**config.mk**
```make
export PLATFORM = asap7
export DESIGN_NAME = alu_execute
export DESIGN_NICKNAME = d
export VERILOG_FILES = /design/src/rtl/alu_execute.sv
export SDC_FILE = /design/constraint.sdc
export NUM_CORES = 1
export LEC_CHECK = 0
export ABC_AREA = 1
export CORE_AREA = 1 1 27.1 24.7
export CORNER = BC
export DETAILED_ROUTE_END_ITERATION = 10
export DIE_AREA = 0 0 28.1 25.7
export DONT_BUFFER_PORTS = 1
export PLACE_DENSITY_LB_ADDON = 0.3
export SLEW_MARGIN = 5
export SYNTH_ARGS = -nofsm -noshare
export SYNTH_HDL_FRONTEND = slang
export SYNTH_SLANG_ARGS = --single-unit
```
**constraint.sdc**
```tcl
# times in ps, capacitances in fF
create_clock -name clk -period 240 [get_ports clk]
set_input_delay 0 -clock clk [delete_from_list [all_inputs] [get_ports clk]]
set_output_delay 0 -clock clk [all_outputs]
set_load 2 [all_outputs]
```
**src/rtl/alu_execute.sv**
```systemverilog
// R-format execute stage: single-cycle logic/arith ops plus an iterative
// shift-add multiplier, with a one-entry output holding register toward writeback.
module alu_execute #(
    parameter int WIDTH      = 32,
    parameter int MUL_CYCLES = WIDTH
) (
    input  logic             clk,
    input  logic             reset_input,
    input  logic             in_valid,
    output logic             in_ready,
    input  logic [3:0]       ALU_operation,
    input  logic [4:0]       rd_address_in,
    input  logic [WIDTH-1:0] rs_data,
    input  logic [WIDTH-1:0] rt_data,
    output logic             out_valid,
    output logic [WIDTH-1:0] out_data,
    output logic [4:0]       rd_address_out,
    output logic             write_enabled,
    output logic             illegal_op,
    input  logic             out_ready
);

    localparam logic [1:0] ST_IDLE = 2'd0;
    localparam logic [1:0] ST_MUL  = 2'd1;
    localparam logic [1:0] ST_HOLD = 2'd2;

    localparam logic [3:0] OP_AND  = 4'd0;
    localparam logic [3:0] OP_OR   = 4'd1;
    localparam logic [3:0] OP_ADD  = 4'd2;
    localparam logic [3:0] OP_XOR  = 4'd3;
    localparam logic [3:0] OP_NOR  = 4'd4;
    localparam logic [3:0] OP_SLTU = 4'd5;
    localparam logic [3:0] OP_SUB  = 4'd6;
    localparam logic [3:0] OP_SLT  = 4'd7;
    localparam logic [3:0] OP_MUL  = 4'd8;

    localparam int CNT_W = $clog2(MUL_CYCLES + 1);
    localparam logic [CNT_W-1:0] MUL_LAST = CNT_W'(MUL_CYCLES);

    logic [1:0]       state_q,     state_d;
    logic [WIDTH-1:0] out_data_q,  out_data_d;
    logic [4:0]       rd_q,        rd_d;
    logic             illegal_q,   illegal_d;
    logic             out_valid_q, out_valid_d;
    logic             in_ready_q,  in_ready_d;
    logic             we_q,        we_d;
    logic [WIDTH-1:0] mcand_q,     mcand_d;
    logic [WIDTH-1:0] mplier_q,    mplier_d;
    logic [WIDTH-1:0] acc_q,       acc_d;
    logic [CNT_W-1:0] cnt_q,       cnt_d;

    logic [WIDTH-1:0] alu_result_s;
    logic             alu_illegal_s;

    // Single-cycle operation decode straight from the input operands.
    always_comb begin
        alu_result_s  = {WIDTH{1'b0}};
        alu_illegal_s = 1'b0;
        case (ALU_operation)
            OP_AND:  alu_result_s = rs_data & rt_data;
            OP_OR:   alu_result_s = rs_data | rt_data;
            OP_ADD:  alu_result_s = rs_data + rt_data;
            OP_XOR:  alu_result_s = rs_data ^ rt_data;
            OP_NOR:  alu_result_s = ~(rs_data | rt_data);
            OP_SLTU: alu_result_s = {{(WIDTH-1){1'b0}}, (rs_data < rt_data)};
            OP_SUB:  alu_result_s = rs_data - rt_data;
            OP_SLT:  alu_result_s = {{(WIDTH-1){1'b0}}, ($signed(rs_data) < $signed(rt_data))};
            OP_MUL:  alu_result_s = {WIDTH{1'b0}};
            default: alu_illegal_s = 1'b1;
        endcase
    end

    // Next-state logic for the control FSM, multiplier and result register.
    always_comb begin
        state_d    = state_q;
        out_data_d = out_data_q;
        rd_d       = rd_q;
        illegal_d  = illegal_q;
        mcand_d    = mcand_q;
        mplier_d   = mplier_q;
        acc_d      = acc_q;
        cnt_d      = cnt_q;
        case (state_q)
            ST_IDLE: begin
                if (in_valid) begin
                    rd_d = rd_address_in;
                    if (ALU_operation == OP_MUL) begin
                        state_d    = ST_MUL;
                        mcand_d    = rs_data;
                        mplier_d   = rt_data;
                        acc_d      = {WIDTH{1'b0}};
                        cnt_d      = {CNT_W{1'b0}};
                        out_data_d = {WIDTH{1'b0}};
                        illegal_d  = 1'b0;
                    end else begin
                        state_d    = ST_HOLD;
                        out_data_d = alu_result_s;
                        illegal_d  = alu_illegal_s;
                    end
                end else begin
                    state_d = ST_IDLE;
                end
            end
            ST_MUL: begin
                // Steps run while cnt < MUL_CYCLES; the extra cycle transfers the product.
                if (cnt_q != MUL_LAST) begin
                    if (mplier_q[0]) begin
                        acc_d = acc_q + mcand_q;
                    end else begin
                        acc_d = acc_q;
                    end
                    mcand_d  = {mcand_q[WIDTH-2:0], 1'b0};
                    mplier_d = {1'b0, mplier_q[WIDTH-1:1]};
                    cnt_d    = cnt_q + CNT_W'(1);
                end else begin
                    state_d    = ST_HOLD;
                    out_data_d = acc_q;
                end
            end
            ST_HOLD: begin
                if (out_ready) begin
                    state_d = ST_IDLE;
                end else begin
                    state_d = ST_HOLD;
                end
            end
            default: state_d = ST_IDLE;
        endcase
        out_valid_d = (state_d == ST_HOLD);
        in_ready_d  = (state_d == ST_IDLE);
        we_d        = (state_d == ST_HOLD) && !illegal_d && (rd_d != 5'd0);
    end

    // State and output registers with synchronous reset.
    always_ff @(posedge clk) begin
        if (reset_input) begin
            state_q     <= ST_IDLE;
            out_data_q  <= {WIDTH{1'b0}};
            rd_q        <= 5'd0;
            illegal_q   <= 1'b0;
            out_valid_q <= 1'b0;
            in_ready_q  <= 1'b1;
            we_q        <= 1'b0;
            mcand_q     <= {WIDTH{1'b0}};
            mplier_q    <= {WIDTH{1'b0}};
            acc_q       <= {WIDTH{1'b0}};
            cnt_q       <= {CNT_W{1'b0}};
        end else begin
            state_q     <= state_d;
            out_data_q  <= out_data_d;
            rd_q        <= rd_d;
            illegal_q   <= illegal_d;
            out_valid_q <= out_valid_d;
            in_ready_q  <= in_ready_d;
            we_q        <= we_d;
            mcand_q     <= mcand_d;
            mplier_q    <= mplier_d;
            acc_q       <= acc_d;
            cnt_q       <= cnt_d;
        end
    end

    assign in_ready       = in_ready_q;
    assign out_valid      = out_valid_q;
    assign out_data       = out_data_q;
    assign rd_address_out = rd_q;
    assign write_enabled  = we_q;
    assign illegal_op     = illegal_q;

endmodule

```
==> metrics.txt, run 1 <==
Final ANT Viol Nets=0; max_slew headroom=0.400; asr flop ratio synth=0; n_diodes=0; CP arrival=approximately 290 ps; max cap viols=0; M3 Use GR=0.246; Req. time, crit path=294 ps; Wirelength per Cell=2.54 um; f_max=4200 MHz; outcome=completed; CTS Buf Count=17; RSZ-0062 raised after global routing=true; grt M4 use=0.0360; post-layout util=0.477; min cycle time layout=238 ps; vias in the first global route=roughly 19000; fin crit share=0.993; Area growth, synth to finish=17.7%; GRT busiest layer=M2; maximum vdd ir drop=between 6 and 7 mV; reg2reg setup slack=2 ps; FF+latch count, synth=between 100 and 150; Total Die Area=just over 700 sq um; Die H=25.7 um; GPL Wtd Cong=roughly 0.63; root buf cell=BUFx8; largest net degree at the start of global routing=56; Detailed Route WL=7.45 mm; die width=28.1 um; Pwr Density=12000 nW/um^2; Tot GR Track Use=0.123; Synth Warn #=1; Worst-Skew Late Latency=64 ps; crit-path max FO=55; worst slew pin tran=~190 ps; Worst Skew=between 9 and 10 ps; Mean Syn Cell Area=between 0.1 and 0.15 sq um; final hold viol count=0; drt initial violations=217; Pwr Total=3.51 mW; Vias=21663; Final setup viols=0; Pleak=193 nW; max-slew violations=0; worst setup path category=reg2reg; global-route wire length before repair=11.0 mm; Post-Syn Nets=2390; share of layout cells above drive strength 1=0.345; R2R depth=8; Setup crit start kind=register; Hold WS=2.88 ps; cell count after synthesis=2310; Hold Path Class=in2reg; CP endpoint kind=register; hold depth=5; Hold Crit Start=rt_data[8]; core area=611 sq um; clock slew at reported path FFs=~12 ps; sequential area share after synthesis=0.170; Post-synth top flop=DFFHQNx1; synth unique cells=46; Min-Delay Endpoint=mplier_q[8]$_SDFFE_PP0P_; RR Endpoint=acc_q[25]$_SDFFE_PP0P_; number of core rows=87; clk sinks=144; Initial Utilization=0.405; Clock Path Buffers=2; IO buf count=0; routed vias/inst=roughly 7.4; io pins=118; GRT M2 Usage=0.290; Detailed Place HPWL=approximately 5.7 mm; TritonCTS clock tree=done; Congestion Overflow GR=0; nets@finish=approximately 2800; synthesized area=~250 sq um; first-pass detailed-route iteration total=4; worst r2r src=state_q[1]$_SDFF_PP0_; DRC=0; CP startpoint=state_q[1]$_SDFF_PP0_; H-tree Lvls=4
==> synthesized netlist by cell type (18+ instances only) <==
library cell | number | area [sq um]
NAND2x1 | 316 | 27.6
INVx1 | 308 | 13.5
NOR2x1 | 291 | 25.5
AOI21x1 | 237 | 27.6
OAI21x1 | 208 | 24.3
AO21x1 | 171 | 15.0
DFFHQNx1 | 144 | 42.0
OA21x2 | 103 | 10.5
AND2x2 | 89 | 7.79
BUFx2 | 71 | 5.18
XOR2x2 | 65 | 10.4
OA211x2 | 41 | 4.78
XNOR2x2 | 38 | 6.09
AND3x1 | 31 | 2.71
OR2x2 | 30 | 2.62
BUFx3 | 18 | 1.57
==> cell type report <==
type	instances	area, sq um
timing repair buffer	471	37.3
fill	3201	320
inverter	319	14.3
sequential	144	42.0
multi-input combinational	1744	183
tap	218	6.36
clock inverter	15	3.34
clock buffer	17	5.31
==> sequential cells by signal (all words and copies together) (netlist names) <==
name            count
mcand_q            32
out_data           32
cnt_q               6
illegal_op          1
state_q             2
rd_address_out      5
acc_q              32
in_ready            1
write_enabled       1
mplier_q           32
==> repair_timing <==
action | in CTS | in global routing
setup endpoints to repair | 1 | 35
hold buffers | 354 | 2
setup buffers | 2 | 11
gates cloned | 0 | 0
pin swaps | 2 | 11
hold endpoints to repair | 140 | 2
==> report_power, final <==
part | switching, mW | total, mW | internal [mW]
clock | 0.563 | 1.27 | 0.702
sequential | 0.0263 | 0.987 | 0.960
combinational | 0.739 | 1.25 | 0.516
==> stage by stage <==
| step | cells | cell area, sq um | worst slack, ps | setup TNS, ps |
|---|---|---|---|---|
| 2_1_floorplan | 2310 | 248 | 6.97 | 0 |
| 3_3_place_gp | 2527 | 255 | 10.1 | 0 |
| 3_5_place_dp | 2527 | 255 | 8.78 | 0 |
| 4_1_cts | 2915 | 290 | 0.679 | 0 |
| 5_1_grt | 2928 | 292 | -1.23 | -2.39 |
| 6_report | 2928 | 292 | 1.64 | 0 |
==> kinds of logic after synthesis <==
kind of cell	after synthesis	share of synthesized area
simple gates	830	0.309
flops	144	0.170
fa+ha+maj	13	0.00777
xor+xnor	106	0.0688
buf+inv	422	0.0925
compound gates	795	0.352
==> worst max-delay path, stage by stage, from the launching register on <==
cell and delay [ps]:
DFFHQNx1 41, INVx2 12, NOR2x2 12, BUFx6f 20
AO21x2 40, BUFx6f 20, BUFx4f 23, NAND2x1 13
AOI21x1 9
==> worst max-delay path by stage <==
stage                                      endpoint  depth (start not counted)
after floorplan              acc_q[23]$_SDFFE_PP0P_                         11
after global placement       acc_q[29]$_SDFFE_PP0P_                         12
after detailed placement     acc_q[29]$_SDFFE_PP0P_                         12
after CTS                 out_data[14]$_SDFFE_PP0P_                         10
after global routing         acc_q[30]$_SDFFE_PP0P_                         13
final                        acc_q[25]$_SDFFE_PP0P_                          8
==> metal layers <==
| layer | up-vias | share of wire | routed length, um |
|---|---|---|---|
| M2 | 11809 | 0.37 | 2770 |
| M4 | 145 | 0.13 | 945 |
| M7 | - | 0 | 0 |
| M1 | 8263 | - | - |
| M6 | 0 | 0.00013 | 1 |
| M3 | 1444 | 0.48 | 3560 |
| M5 | 2 | 0.023 | 171 |
==> cells in the final DEF, fill, tap and decap left out, types with 6 or more instances in the layout <==
cell type    n
BUFx2      355
NAND2x1    316
INVx1      304
NOR2x1     289
AOI21x1    237
OAI21x1    208
AO21x1     170
DFFHQNx1   142
OA21x2     103
BUFx3       95
AND2x2      89
XOR2x2      65
OA211x2     41
XNOR2x2     38
AND3x1      30
OR2x2       30
NOR2x2      17
BUFx6f      17
BUFx16f     16
NAND2x2     14
NAND3x1     13
NOR3x1      12
INVx2       11
MAJx2       10
OAI22x1      9
AO32x1       7
OR4x1        6
AOI22x1      6
Power figures use the tool's default switching activity.
==> run 2: changes to the inputs <==
--- a/config.mk
+++ b/config.mk
@@ -11,7 +11,9 @@
 export DETAILED_ROUTE_END_ITERATION = 10
 export DIE_AREA = 0 0 28.1 25.7
 export DONT_BUFFER_PORTS = 1
+export GPL_TIMING_DRIVEN = 0
 export PLACE_DENSITY_LB_ADDON = 0.3
+export SETUP_SLACK_MARGIN = 20.0
 export SLEW_MARGIN = 5
 export SYNTH_ARGS = -nofsm -noshare
 export SYNTH_HDL_FRONTEND = slang
==> constraint.sdc (replaced) <==
# times in ps, capacitances in fF
create_clock -name clk -period 240 [get_ports clk]
set_input_delay 12 -clock clk [delete_from_list [all_inputs] [get_ports clk]]
set_output_delay 12 -clock clk [all_outputs]
set_load 2 [all_outputs]
==> run 2 against run 1 <==
  * Utilization is 0.35 points lower
  * Clock power rose by 6%
  * Cell area is 0.73% lower
  * Die area unchanged
  * Via count about the same
  * Fmax increased by 3.1%
  * Routed wire length rose by 4.4%
  * Sequential cell count is the same
==> metrics.txt, run 2 (same netlist as run 1, synthesis figures left out) <==
f_max=4320 MHz (was 4200 MHz); worst slew pin tran=124 ps (was 192 ps); TritonCTS clock tree=done (unchanged); Initial Utilization=0.405 (unchanged); largest net degree at the start of global routing=18 (was 56); CP top delay family=compound AO/OA/AOI/OAI gates (was buffers and inverters); DR WL M3=3.77 mm (was 3.56 mm); Min-Delay Endpoint=out_data[2]$_SDFFE_PP0P_ (was mplier_q[8]$_SDFFE_PP0P_); Worst-Skew Late Latency=65 ps (was 64 ps); maximum vdd ir drop=6.91 mV (was 6.74 mV); Hold Path Class=in2reg (unchanged); Pleak=195 nW (was 193 nW); io pins=118 (unchanged); GPL Wtd Cong=0.649 (was 0.627); min cycle time layout=231 ps (was 238 ps); die width=28.1 um (unchanged); Die H=25.7 um (unchanged); core area=611 sq um (unchanged); max cap viols=0 (unchanged); Worst Skew=6.14 ps (was 9.05 ps); max_slew headroom=0.613 (was 0.400); Pwr Total=3.55 mW (was 3.51 mW); Total Die Area=722 sq um (unchanged); R2R depth=12 (was 8); drt initial violations=320 (was 217); nets@finish=2702 (was 2777); Pwr Density=12300 nW/um^2 (was 12000 nW/um^2); n_diodes=0 (unchanged); post-layout util=0.473 (was 0.477); reg2reg setup slack=9 ps (was 2 ps); Vias=21674 (was 21663); CP bufs+invs=2 (was 4); Clock Path Buffers=2 (unchanged); RSZ-0062 raised after global routing=true (unchanged); IO buf count=0 (unchanged); routed vias/inst=7.60 (was 7.40); Final setup viols=0 (unchanged); cell mode on critical path=AOI21x1 (was BUFx6f); M4 Routed Length=959 um (was 945 um); H-tree Lvls=4 (unchanged); Wirelength per Cell=2.73 um (was 2.54 um); global-route wire length before repair=11.2 mm (was 11.0 mm); root buf cell=BUFx8 (unchanged); Req. time, crit path=291 ps (was 294 ps); CP arrival=282 ps (was 293 ps); number of core rows=87 (unchanged); outcome=completed (unchanged); commonest cells after routing, fill and taps aside=NAND2x1, INVx1, NOR2x1 (was BUFx2, NAND2x1, INVx1); CTS Buf Count=17 (unchanged); M2 wire length=2.88 mm (was 2.77 mm); worst setup path category=reg2reg (unchanged); Congestion Overflow GR=0 (unchanged); Hold WS=2.53 ps (was 2.88 ps); clk sinks=144 (unchanged); RR Endpoint=acc_q[16]$_SDFFE_PP0P_ (was acc_q[25]$_SDFFE_PP0P_); crit-path max FO=3 (was 55); setup TNS=0 ps (unchanged); CP endpoint kind=register (unchanged); CP max-delay cell=DFFHQNx1 (unchanged); crit-path max cell delay=46 ps (was 41 ps); Detailed Place HPWL=6.27 mm (was 5.70 mm); clock slew at reported path FFs=14 ps (was 12 ps); Detailed Route WL=7.78 mm (was 7.45 mm); share of layout cells above drive strength 1=0.341 (was 0.345); fin crit share=0.964 (was 0.993); worst r2r src=mcand_q[0]$_SDFFE_PP0P_ (was state_q[1]$_SDFF_PP0_); worst-path cell chain=NOR2x2 > FAx1 > INVx1 > NAND2x1 > AOI22x1 > AOI21x1 > OAI21x1 > BUFx3 > AOI21x1 > OA21x2 > NAND2x1 > AOI21x1 (was INVx2 > NOR2x2 > BUFx6f > AO21x2 > BUFx6f > BUFx4f > NAND2x1 > AOI21x1); vias in the first global route=18951 (was 19322); Setup crit start kind=register (unchanged); leading cell type in the layout, fill and taps excluded=NAND2x1 (was BUFx2); Tot GR Track Use=0.127 (was 0.123); Area growth, synth to finish=16.8% (was 17.7%); DRC=0 (unchanged); first-pass detailed-route iteration total=4 (unchanged); hold depth=5 (unchanged); Fillers=3177 (was 3201); Final ANT Viol Nets=0 (unchanged); Hold Crit Start=rs_data[2] (was rt_data[8]); final hold viol count=0 (unchanged); max-slew violations=0 (unchanged)
-- run 2: cell count changes in the layout (fill, tap and decap cells not counted), sizes merged --
cell	delta
INV	-2
BUF	-73
-- run 2: through the flow --
| step | cell area (sq um) | worst slack (ps) | std cells |
|---|---|---|---|
| detailed placement | 255 | -22.7 | 2528 |
| CTS | 286 | 7.16 | 2822 |
| floorplan | 248 | 14.2 | 2310 |
| global placement | 255 | -20.8 | 2528 |
| global route | 289 | -0.107 | 2853 |
| finish | 289 | 8.74 | 2853 |
-- run 2: final cells by class --
cell class	instances	area [sq um]	area share
multi-input combinational	1744	184	0.636
buffer	103	10.3	0.0355
timing repair buffer	293	22.9	0.0792
inverter	319	14.4	0.0499
clock inverter	13	3.15	0.0109
sequential	144	42.2	0.146
tap	218	6.36	0.0220
clock buffer	19	5.98	0.0207
-- run 2: worst min-delay path: stages --
cell and delay, ps:
NOR2x2 8, NOR2x2 15, AO21x1 16, AO32x1 19
AOI21x1 7
-- run 2: per-layer routing --
metal,vias to the layer above,GRT usage,part of all wire
M1,8114,-,-
M5,2,0.0220,0.022
M6,0,0,0.00013
M3,1525,0.258,0.48
M7,-,0,0
M2,11897,0.299,0.37
M4,136,0.0369,0.12
-- run 2: how the worst max path moves through the flow --
stage	start	to	slack, ps	depth (start not counted)
after global placement	state_q[0]$_SDFF_PP0_	out_data[10]$_SDFFE_PP0P_	-21	7
final	mcand_q[0]$_SDFFE_PP0P_	acc_q[16]$_SDFFE_PP0P_	9	12
after detailed placement	state_q[0]$_SDFF_PP0_	out_data[12]$_SDFFE_PP0P_	-23	7
after global routing	mcand_q[0]$_SDFFE_PP0P_	acc_q[24]$_SDFFE_PP0P_	-0.1	12
after floorplan	acc_q[0]$_SDFFE_PP0P_	acc_q[18]$_SDFFE_PP0P_	14	12
after CTS	mcand_q[0]$_SDFFE_PP0P_	acc_q[18]$_SDFFE_PP0P_	7	12
-- run 2: power breakdown --
part	internal, mW	leakage, nW	switching [mW]	total (mW)
combinational	0.479	164	0.741	1.22
clock	0.785	7.60	0.559	1.34
sequential	0.961	24.3	0.0264	0.987
total	2.22	195	1.33	3.55
-- run 2: timing repair --
action,4_1_cts,5_1_grt
hold buffers,185,14
setup buffers,77,16
gates resized for setup,60,40
pin swaps,56,48
endpoints found under the setup margin,125,97
gates cloned,0,1
hold endpoints to repair,118,14
==> run 3: changes to the inputs <==
--- a/config.mk
+++ b/config.mk
@@ -8,10 +8,11 @@
 export ABC_AREA = 1
 export CORE_AREA = 1 1 27.1 24.7
 export CORNER = BC
+export CTS_BUF_LIST = BUFx8_ASAP7_75t_R BUFx16f_ASAP7_75t_R
 export DETAILED_ROUTE_END_ITERATION = 10
 export DIE_AREA = 0 0 28.1 25.7
 export DONT_BUFFER_PORTS = 1
-export GPL_TIMING_DRIVEN = 0
+export GPL_TIMING_DRIVEN = 1
 export PLACE_DENSITY_LB_ADDON = 0.3
 export SETUP_SLACK_MARGIN = 20.0
 export SLEW_MARGIN = 5
==> run 3 against run 2 <==
  * Register-to-register slack worse by 8 ps
  * Non-clock buffer count rose by 8
  * Combinational power barely moved
  * Clock skew is 1.9 ps higher
  * Fmax decreased by 3.2%
  * Global-route usage decreased by 0.51 points
  * Sequential power about the same
  * Critical path depth decreased by 4
  * Cell count up 0.32%
  * Worst setup slack got worse by 7.6 ps
  * Critical path type unchanged
  * Largest power group unchanged
==> metrics.txt, run 3 (same netlist as run 1, synthesis figures left out) <==
outcome=completed (unchanged); f_max=4190 MHz (was 4320 MHz); number of core rows=87 (unchanged); crit-path max FO=48 (was 3); Wirelength per Cell=2.64 um (was 2.73 um); cell mode on critical path=NOR2x2 (was AOI21x1); H-tree Lvls=4 (unchanged); Final setup viols=0 (unchanged); GPL Wtd Cong=0.632 (was 0.649); max cap viols=0 (unchanged); hold depth=5 (unchanged); final instance area=291 sq um (was 289 sq um); CP top delay family=buffers and inverters (was compound AO/OA/AOI/OAI gates); n_diodes=0 (unchanged); WP depth=8 (was 12); Detailed Place HPWL=5.61 mm (was 6.27 mm); Total Die Area=722 sq um (unchanged); Hold Path Class=in2reg (unchanged); share of layout cells above drive strength 1=0.343 (was 0.341); die width=28.1 um (unchanged); DRC=0 (unchanged); Comb pwr share=0.351 (was 0.344); M4 Routed Length=892 um (was 959 um); top layer in use=M7 (was M6); maximum vdd ir drop=5.42 mV (was 6.91 mV); Final ANT Viol Nets=0 (unchanged); Setup crit start kind=register (unchanged); max_slew headroom=0.358 (was 0.613); final hold viol count=0 (unchanged); leading cell type in the layout, fill and taps excluded=NAND2x1 (unchanged); Cell Area, Placed=254 sq um (was 255 sq um); CP arrival=295 ps (was 282 ps); Worst-Skew Late Latency=66 ps (was 65 ps); TritonCTS clock tree=done (unchanged); global-route wire length before repair=10.9 mm (was 11.2 mm); Switching Power=1.22 mW (was 1.33 mW); max-slew violations=0 (unchanged); RSZ-0062 raised after global routing=true (unchanged); crit-path max cell delay=38 ps (was 46 ps); Initial Utilization=0.405 (unchanged); Pwr Density=11900 nW/um^2 (was 12300 nW/um^2); Clock Path Buffers=2 (unchanged); worst slew pin tran=205 ps (was 124 ps); nets@finish=2711 (was 2702); drt initial violations=230 (was 320); Post-Layout Cell Count=2862 (was 2853); fin crit share=0.995 (was 0.964); Worst Skew=8.07 ps (was 6.14 ps); min cycle time layout=239 ps (was 231 ps); placed cell count=2507 (was 2528); M2 wire length=2.78 mm (was 2.88 mm); Fillers=3198 (was 3177); CTS Buf Count=17 (unchanged); Detailed Route WL=7.55 mm (was 7.78 mm); Area growth, synth to finish=17.3% (was 16.8%); CP endpoint kind=register (unchanged); Tot GR Track Use=0.122 (was 0.127); sw frac=0.354 (was 0.373); DR WL M3=3.69 mm (was 3.77 mm); post-layout util=0.475 (was 0.473); Pleak=201 nW (was 195 nW); Multi-input gate area=185 sq um (was 184 sq um); core area=611 sq um (unchanged); Vias=21508 (was 21674); largest net degree at the start of global routing=85 (was 18); vias in the first global route=19120 (was 18951); setup TNS=0 ps (unchanged); Pwr Total=3.46 mW (was 3.55 mW); routed vias/inst=7.52 (was 7.60); register area=42.1 sq um (was 42.2 sq um); commonest cells after routing, fill and taps aside=NAND2x1, INVx1, NOR2x1 (unchanged); R2R depth=8 (was 12); worst setup path category=reg2reg (unchanged); Pint=2.23 mW (was 2.22 mW); first-pass detailed-route iteration total=4 (unchanged); clock share of power=0.363 (was 0.378); IO buf count=0 (unchanged); clk sinks=144 (unchanged); Congestion Overflow GR=0 (unchanged); worst-path cell chain=BUFx3 > NOR2x2 > BUFx6f > BUFx12f > BUFx16f > NOR2x2 > AO21x1 > OA211x2 (was NOR2x2 > FAx1 > INVx1 > NAND2x1 > AOI22x1 > AOI21x1 > OAI21x1 > BUFx3 > AOI21x1 > OA21x2 > NAND2x1 > AOI21x1); io pins=118 (unchanged); CP bufs+invs=4 (was 2); CP max-delay cell=DFFHQNx1 (unchanged); Req. time, crit path=296 ps (was 291 ps); clock slew at reported path FFs=10 ps (was 14 ps); sequential power share=0.286 (was 0.278); Die H=25.7 um (unchanged); root buf cell=BUFx8 (unchanged)
-- run 3: cell count changes in the layout (fill, tap and decap cells not counted), sizes merged --
cell     before  now
CKINVDC       7    0
INV         325  331
BUF         415  425
-- run 3: cell type report --
class                           instances  share of cell area
Inverter                              319              0.0498
Clock inverter                         11             0.00316
Sequential cell                       144               0.145
Timing Repair Buffer                  404               0.122
Tap cell                              218              0.0219
Timing Repair inverter                  1            0.000151
Clock buffer                           21              0.0217
Multi-Input combinational cell       1744               0.636
-- run 3: per-layer routing --
layer  up-vias  global-route usage
M1        8132                   -
M2       11749               0.284
M4         158              0.0347
M5           2              0.0221
M6           2                   0
M7           -             0.00131
M3        1465               0.249
-- run 3: final timing paths --
check | from | endpoint | slack (ps)
worst max-delay path | state_q[0]$_SDFF_PP0_ | mcand_q[31]$_SDFFE_PP0P_ | 1
worst min-delay path | rs_data[9] | out_data[9]$_SDFFE_PP0P_ | 3
worst max register to register | state_q[0]$_SDFF_PP0_ | mcand_q[31]$_SDFFE_PP0P_ | 1
worst min register to register | out_data[1]$_SDFFE_PP0P_ | out_data[1]$_SDFFE_PP0P_ | 46
-- run 3: metrics by stage --
stage | setup WS [ps] | hold slack [ps]
after CTS | 6.37 | 0.0276
after global placement | 1.58 | 23.1
after detailed placement | -10.5 | 23.3
after floorplan | 14.2 | 25.4
final | 1.13 | 2.70
after global routing | -4.08 | 0.261
-- run 3: power groups by stage --
| stage | Combinational [mW] | Clock, mW | Sequential, mW |
|---|---|---|---|
| final | 1.21 | 1.25 | 0.989 |
| after CTS | 1.18 | 1.26 | 0.989 |
| after global placement | 1.05 | 0 | 1.02 |
| after global routing | 1.25 | 1.30 | 0.991 |
| after detailed placement | 1.05 | 0 | 1.02 |
| after floorplan | 0.960 | 0 | 1.01 |
-- run 3: worst register-to-register path: stages (launching register included) --
cell,delay (ps)
DFFHQNx1,38
BUFx3,18
NOR2x2,12
BUFx6f,15
BUFx12f,14
BUFx16f,41
NOR2x2,54
AO21x1,18
OA211x2,22
-- run 3: timing repair --
action / CTS / global route
endpoints found under the setup margin: 68 / 97
hold buffers: 235 / 2
gates cloned: 4 / 6
endpoints found under the hold margin: 131 / 2
pin swaps: 56 / 69
setup buffers: 53 / 23
